===== config.mk =====
export PLATFORM = ihp-sg13g2
export DESIGN_NAME = hazard_control_unit
export DESIGN_NICKNAME = d
export VERILOG_FILES = /design/src/rtl/hazard_control_unit.sv
export SDC_FILE = /design/constraint.sdc
export NUM_CORES = 1
export LEC_CHECK = 0
export BUFFER_PORTS_ARGS = -buffer_cell sg13g2_buf_2
export CAP_MARGIN = 10
export CORE_UTILIZATION = 47
export CTS_CLUSTER_SIZE = 8
export DETAILED_ROUTE_END_ITERATION = 6
export GPL_TIMING_DRIVEN = 1
export PLACE_DENSITY_LB_ADDON = 0.05
export SETUP_SLACK_MARGIN = 0.15
export SYNTH_ARGS = -nofsm -noshare
export SYNTH_HDL_FRONTEND = slang
export SYNTH_SLANG_ARGS = --single-unit

===== constraint.sdc =====
create_clock -name clk -period 1.6 [get_ports clk]
set_input_delay 0.24 -clock clk [delete_from_list [all_inputs] [get_ports clk]]
set_output_delay 0.24 -clock clk [all_outputs]
set_load 0.005 [all_outputs]

===== src/rtl/hazard_control_unit.sv =====
// hazard_control_unit: load-use stall, branch flush, operand forwarding and event counters for the 5-stage pipeline
module hazard_control_unit #(
    parameter int FLUSH_CYCLES = 1,
    parameter int CNT_WIDTH    = 16
) (
    input  logic                 clk,
    input  logic                 reset,
    input  logic [3:0]           id_rn,
    input  logic [3:0]           id_rm,
    input  logic [3:0]           id_rd_src,
    input  logic                 id_use_rn,
    input  logic                 id_use_rm,
    input  logic                 id_use_rd,
    input  logic                 id_branch_taken,
    input  logic [3:0]           ex_rd,
    input  logic                 ex_reg_write,
    input  logic                 ex_mem_to_reg,
    input  logic [3:0]           mem_rd,
    input  logic                 mem_reg_write,
    input  logic [3:0]           wb_rd,
    input  logic                 wb_reg_write,
    output logic                 pc_enable,
    output logic                 if_id_enable,
    output logic                 if_id_flush,
    output logic                 cu_mux_select,
    output logic [1:0]           fwd_a,
    output logic [1:0]           fwd_b,
    output logic [1:0]           fwd_c,
    output logic [CNT_WIDTH-1:0] stall_count,
    output logic [CNT_WIDTH-1:0] flush_count
);
    typedef enum logic {RUN, FLUSH} state_t;
    state_t     state, state_nx;
    logic [2:0] flush_left, flush_left_nx;
    logic       luh;
    function automatic logic [1:0] fwd_sel(input logic [3:0] s, input logic u);
        return (!u || s == 4'd15) ? 2'b00 :
               (ex_reg_write && !ex_mem_to_reg && s == ex_rd) ? 2'b01 :
               (mem_reg_write && s == mem_rd) ? 2'b10 :
               (wb_reg_write && s == wb_rd) ? 2'b11 : 2'b00;
    endfunction
    assign luh = ex_reg_write && ex_mem_to_reg && ex_rd != 4'd15 &&
                 ((id_use_rn && id_rn == ex_rd) || (id_use_rm && id_rm == ex_rd) ||
                  (id_use_rd && id_rd_src == ex_rd));
    always_comb begin
        pc_enable     = 1'b1;
        if_id_enable  = 1'b1;
        if_id_flush   = 1'b0;
        cu_mux_select = 1'b0;
        state_nx      = state;
        flush_left_nx = flush_left;
        fwd_a         = reset ? 2'b00 : fwd_sel(id_rn, id_use_rn);
        fwd_b         = reset ? 2'b00 : fwd_sel(id_rm, id_use_rm);
        fwd_c         = reset ? 2'b00 : fwd_sel(id_rd_src, id_use_rd);
        if (reset) begin
            state_nx      = RUN;
            flush_left_nx = 3'd0;
        end else if (state == FLUSH) begin
            if_id_flush   = 1'b1;
            cu_mux_select = 1'b1;
            flush_left_nx = (flush_left == 3'd0) ? 3'd0 : flush_left - 3'd1;
            state_nx      = (flush_left <= 3'd1) ? RUN : FLUSH;
        end else if (luh) begin
            pc_enable     = 1'b0;
            if_id_enable  = 1'b0;
            cu_mux_select = 1'b1;
        end else if (id_branch_taken) begin
            if_id_flush = 1'b1;
            if (FLUSH_CYCLES > 1) begin
                state_nx      = FLUSH;
                flush_left_nx = 3'(FLUSH_CYCLES - 1);
            end
        end
    end
    // stalls are counted only when RUN actually honours the hazard
    always_ff @(posedge clk or posedge reset) begin
        if (reset) begin
            state       <= RUN;
            flush_left  <= 3'd0;
            stall_count <= '0;
            flush_count <= '0;
        end else begin
            state      <= state_nx;
            flush_left <= flush_left_nx;
            if (state == RUN && luh && stall_count != '1)
                stall_count <= stall_count + 1'b1;
            if (if_id_flush && flush_count != '1)
                flush_count <= flush_count + 1'b1;
        end
    end
endmodule

# == After elaboration in Yosys (flattened, before gate mapping) ==
# Cells that the tools add are included.
# word_totals
regBits,36
input_bits,34
output_inout_bits,42
elab_cells,85
# classes
add_sub_neg,3
order_cmp,1
n_eq_ne,15
muxes,31
bitwise,1
reduce_logical,30
# op_table
cell,n
equality test 4 bit,9
"adder 16 x 1 -> 16 bit, second input constant",2
"!= test 16 bit, second input constant",2
two-way mux 2 bit,15
logical AND 1 bit,19
two-way mux 1 bit,13
"equality test 4 bit, second input constant",3
two-way mux 3 bit,3
logical OR 1 bit,5
zero test 1 bit,4
"!= test 4 bit, second input constant",1
"<= comparator 3 x 1 -> 1 bit, second input constant",1
zero test 3 bit,1
"subtractor 3 x 1 -> 3 bit, second input constant",1
nonzero test 2 bit,1
NOT 1 bit,1

# == Logic depth before layout (Yosys ltp) ==
# logic_depth
ltp_word,9
ltp_mapped,8
depth_no_buf,7

# == Least setup slack after synthesis ==
# Ideal clock, no wire load.
# synth_timing
path_type,input-to-reg
from,input port reset
to,register flush_count[5]
setup_ns,0.123
t_arrival_ns,1.578
required_time_ns,1.477
setup_slack_ns,-0.101
stages,8
path_buffers,1
cell_sequence,inv_1 > nand2_1 > a21oi_1 > a21oi_2 > inv_2 > buf_4 > nand4_1 > xnor2_1
# synth_between
elab_chain_cells,2
# synth_lines
element,line,rtl
start: declaration,7,"input logic reset,"
two-way mux 1 bit,55,if (reset) begin
net if_id_flush,24,"output logic if_id_flush,"
logical AND 1 bit,87,if (if_id_flush && flush_count != '1)
end signal: assignment,88,flush_count <= flush_count + 1'b1;
end: declaration,30,output logic [CNT_WIDTH-1:0] flush_count
# The timed path passes the listed nets, and every way through them passes these cells.
# A chain may end at the register's enable or synchronous reset.

# == Worst setup path after layout ==
# layout_timing
from,input port ex_rd[2]
to,output port if_id_flush
# layout_between
elab_chain_cells,8
word_cells_on_any_way,14
cone_classes,4 x eq/ne; 3 x mux; 7 x reduce/logical
# layout_lines
element,line,rtl
start: declaration,15,"input logic [3:0] ex_rd,"
equality test 4 bit,43,((id_use_rn && id_rn == ex_rd) || (id_use_rm && id_rm == ex_rd) ||
logical AND 1 bit,43,
logical OR 1 bit (2 in a row),43,
logical AND 1 bit (*),42,assign luh = ex_reg_write && ex_mem_to_reg && ex_rd != 4'd15 &&
two-way mux 1 bit (*),63,end else if (luh) begin
two-way mux 1 bit (*),58,end else if (state == FLUSH) begin
two-way mux 1 bit (*),55,
end: declaration,24,
# Mark *: on every way between the ends. The rest lies on a longest branch, timed or not.

==> results by group <==
Placed design
  – Dpl hpwl: 6610 um
  – Area after DPL: 4720 um2
  – DP Worst Slack: 0.114 ns
  – IO Port Bufs: 75
  – Routability cong.: 0.540

GRT
  – Number of global-route vias before repair: 2042
  – Antenna violations before repair: 0
  – First-pass GRT wire length: 12600 um
  – Total GRT Usage: about 7.0%
  – Total gr overflow: 0
  – Largest net degree at the start of global routing: 9

Timing
  – Fmax: 730 MHz
  – Final Cycle Share: a little under nine tenths
  – Final Hold Fails: 0
  – Final WS setup: 0.229 ns
  – Setup violators final: 0
  – Minimum clock period: 1.37 ns
  – Max-fanout violation count: 0
  – Max-slew violations: 0
  – Setup TNS: 0 ns
  – Worst Skew: about 0.0035 ns
  – Max_slew headroom: 90.1%
  – Worst-Margin Slew: 0.247 ns
  – RSZ-0062 raised after global routing: false

Cells and area
  – Commonest non-fill, non-tap cell in the layout: buf_2
  – Final nets: approximately 370
  – # diodes: 0
  – Final design utilization: roughly 62%
  – Most frequent cells in the layout: buf_2, xor2_1, dfrbpq_1
  – Filler instances: 437
  – Area Growth Syn to Fin: 24.9%
  – Layout cell share with drive strength beyond 1: around 28%
  – Final instance area: 4960 um2

Hold path
  – Min-Delay Path Class: in2reg
  – Hold Path Depth: 2

Floorplanning
  – Die Wd: around 130 um
  – Row count: 23
  – Die ar.: 16100 um2
  – Initial Utilization: 49.9%
  – # IOs: 76
  – CORE AREA: approximately 8000 um2
  – Tap cells: 0
  – Die Y: around 130 um

Detailed routing
  – # DRC: 0
  – Final ANT Viol Nets: 0
  – Router iterations before antenna repair: 4
  – WL final: 8130 um
  – Initial DRC Count: 84
  – Via density: 5.68
  – Vias: about 1900
  – Wire per inst: ~24 um

Synthesis
  – Synth Instances: around 230
  – Simple-Gate Fraction of Synth Area: 23.6%
  – Multiplexer share of the synthesized area: roughly 1.8%
  – Xor and xnor area share after synthesis: 23.0%
  – Synth top area cells: dfrbpq_1, xor2_1, xnor2_1
  – Post-synthesis compound-gate area fraction: 4.84%
  – Post-synthesis register bit count: 36
  – Register area share after synthesis: 44.4%
  – Netlist cell types: 26
  – Total number of yosys warnings: 1
  – Largest family of logic cells by synthesized area: simple AND/OR/NAND/NOR gates
  – Mean cell area of the mapped netlist: approximately 17 um2
  – Mapped Area: 3970 um2
  – Post-synth top area cell: dfrbpq_1
  – Net count after synthesis: 266
  – Prevailing post-synth register cell: dfrbpq_1
  – Share of the synthesized area in the top cell type: approximately 44%

Critical path
  – Critical path class: in2out
  – Worst endpoint data arrival time: 1.13 ns
  – Data required time at the worst endpoint: 1.36 ns
  – Reg2Reg Depth: 7
  – Crit end category: output port
  – CP Launch Type: input pin
  – Crit-path max FO: 7

Clock network
  – Clk buf depth: 2
  – H-tree depth: 3
  – # hold bufs at CTS: 0
  – Clock root cell: buf_4
  – Worst-Skew Late Latency: 0.22 ns
  – CTS Buf Count: 9
  – CTS tree: built
  – Clk slew on worst S/H paths: around 0.04 ns
  – Clk sink count: 36

Power and ir drop
  – Total power: 2.20 mW
  – Pleak: 209 nW
  – Peak VDD IR: between 4000 and 5000 uV
  – Pwr per Cell Area: ~440 nW/um2

Outcome
  – Outcome: complete, no violations

Job
  – Max-Cap Viols: 0
==> stage by stage <==
stage	hold WS, ns	cells
global placement	0.280	318
floorplan	0.269	232
global route	0.170	337
finish	0.185	337
CTS	0.184	333
detailed placement	0.279	318
==> metal layers <==
layer | track usage (%) | vias up | wire length [um]
Metal1 | - | 1055 | -
Metal2 | 16.8 | 840 | 4380
Metal3 | 11.9 | 20 | 3660
Metal4 | 0 | 0 | 97
Metal5 | 0 | - | 0
==> area by class of cell <==
| cell class | instances | area, um2 | area share [%] |
|---|---|---|---|
| multi-input combinational | 183 | 2160 | 43.5 |
| sequential | 36 | 1760 | 35.5 |
| timing repair buffer | 95 | 833 | 16.8 |
| clock buffer | 9 | 131 | 2.63 |
| inverter | 10 | 58.1 | 1.17 |
| clock inverter | 4 | 21.8 | 0.439 |
==> flip-flops by register name, summed over array words and instances, names as in the netlist <==
name,cells
state,1
flush_left,3
stall_count,16
flush_count,16
==> critical path: stages <==
cell     delay (ns)
buf_2          0.09
xor2_1         0.12
nor4_2         0.17
a22oi_1        0.15
buf_1          0.11
a21oi_2        0.09
inv_2          0.08
buf_2          0.09
==> worst paths after layout <==
| path | start | to | slack (ns) |
|---|---|---|---|
| hold reg to reg | flush_count[3]$_DFFE_PP0P_ | flush_count[3]$_DFFE_PP0P_ | 0.29 |
| max in group asynchronous | reset | flush_count[12]$_DFFE_PP0P_ | 0.79 |
| setup reg to reg | stall_count[0]$_DFFE_PP0P_ | stall_count[14]$_DFFE_PP0P_ | 0.26 |
| min in group asynchronous | reset | state$_DFF_PP0_ | 0.46 |
| setup / recovery | ex_rd[2] | if_id_flush | 0.23 |
| hold / removal | reset | flush_left[1]$_DFFE_PP0P_ | 0.18 |
==> cell usage after synthesis, types with 3 or more instances <==
master,count
nand4_1,14
o21ai_1,3
nor2_1,10
xnor2_1,25
and3_1,3
mux2_1,4
a21oi_1,4
a22oi_1,4
and2_1,5
and4_1,5
inv_1,9
nand3_1,17
dfrbpq_1,36
nand2_1,20
nor4_1,9
a221oi_1,3
nor3_1,11
xor2_1,38
==> timing repair <==
action | 4_1_cts | 5_1_grt
setup buffers | 2 | 4
setup endpoints to repair | 5 | 9
pin swaps | 2 | 2
resized for setup | 1 | 4
==> report_power, final <==
part | internal [mW] | switching, mW
registers | 1.36 | 0.0862
clock network | 0.213 | 0.212
logic | 0.176 | 0.143
total | 1.75 | 0.442
==> cell families after synthesis <==
family,count (synthesis)
XOR/XNOR,63
multiplexers,4
flip-flops,36
buffers and inverters,13
AO/OA/AOI/OAI,17
AND/OR/NAND/NOR,99
No activity file was read; power rests on OpenSTA's default activity.
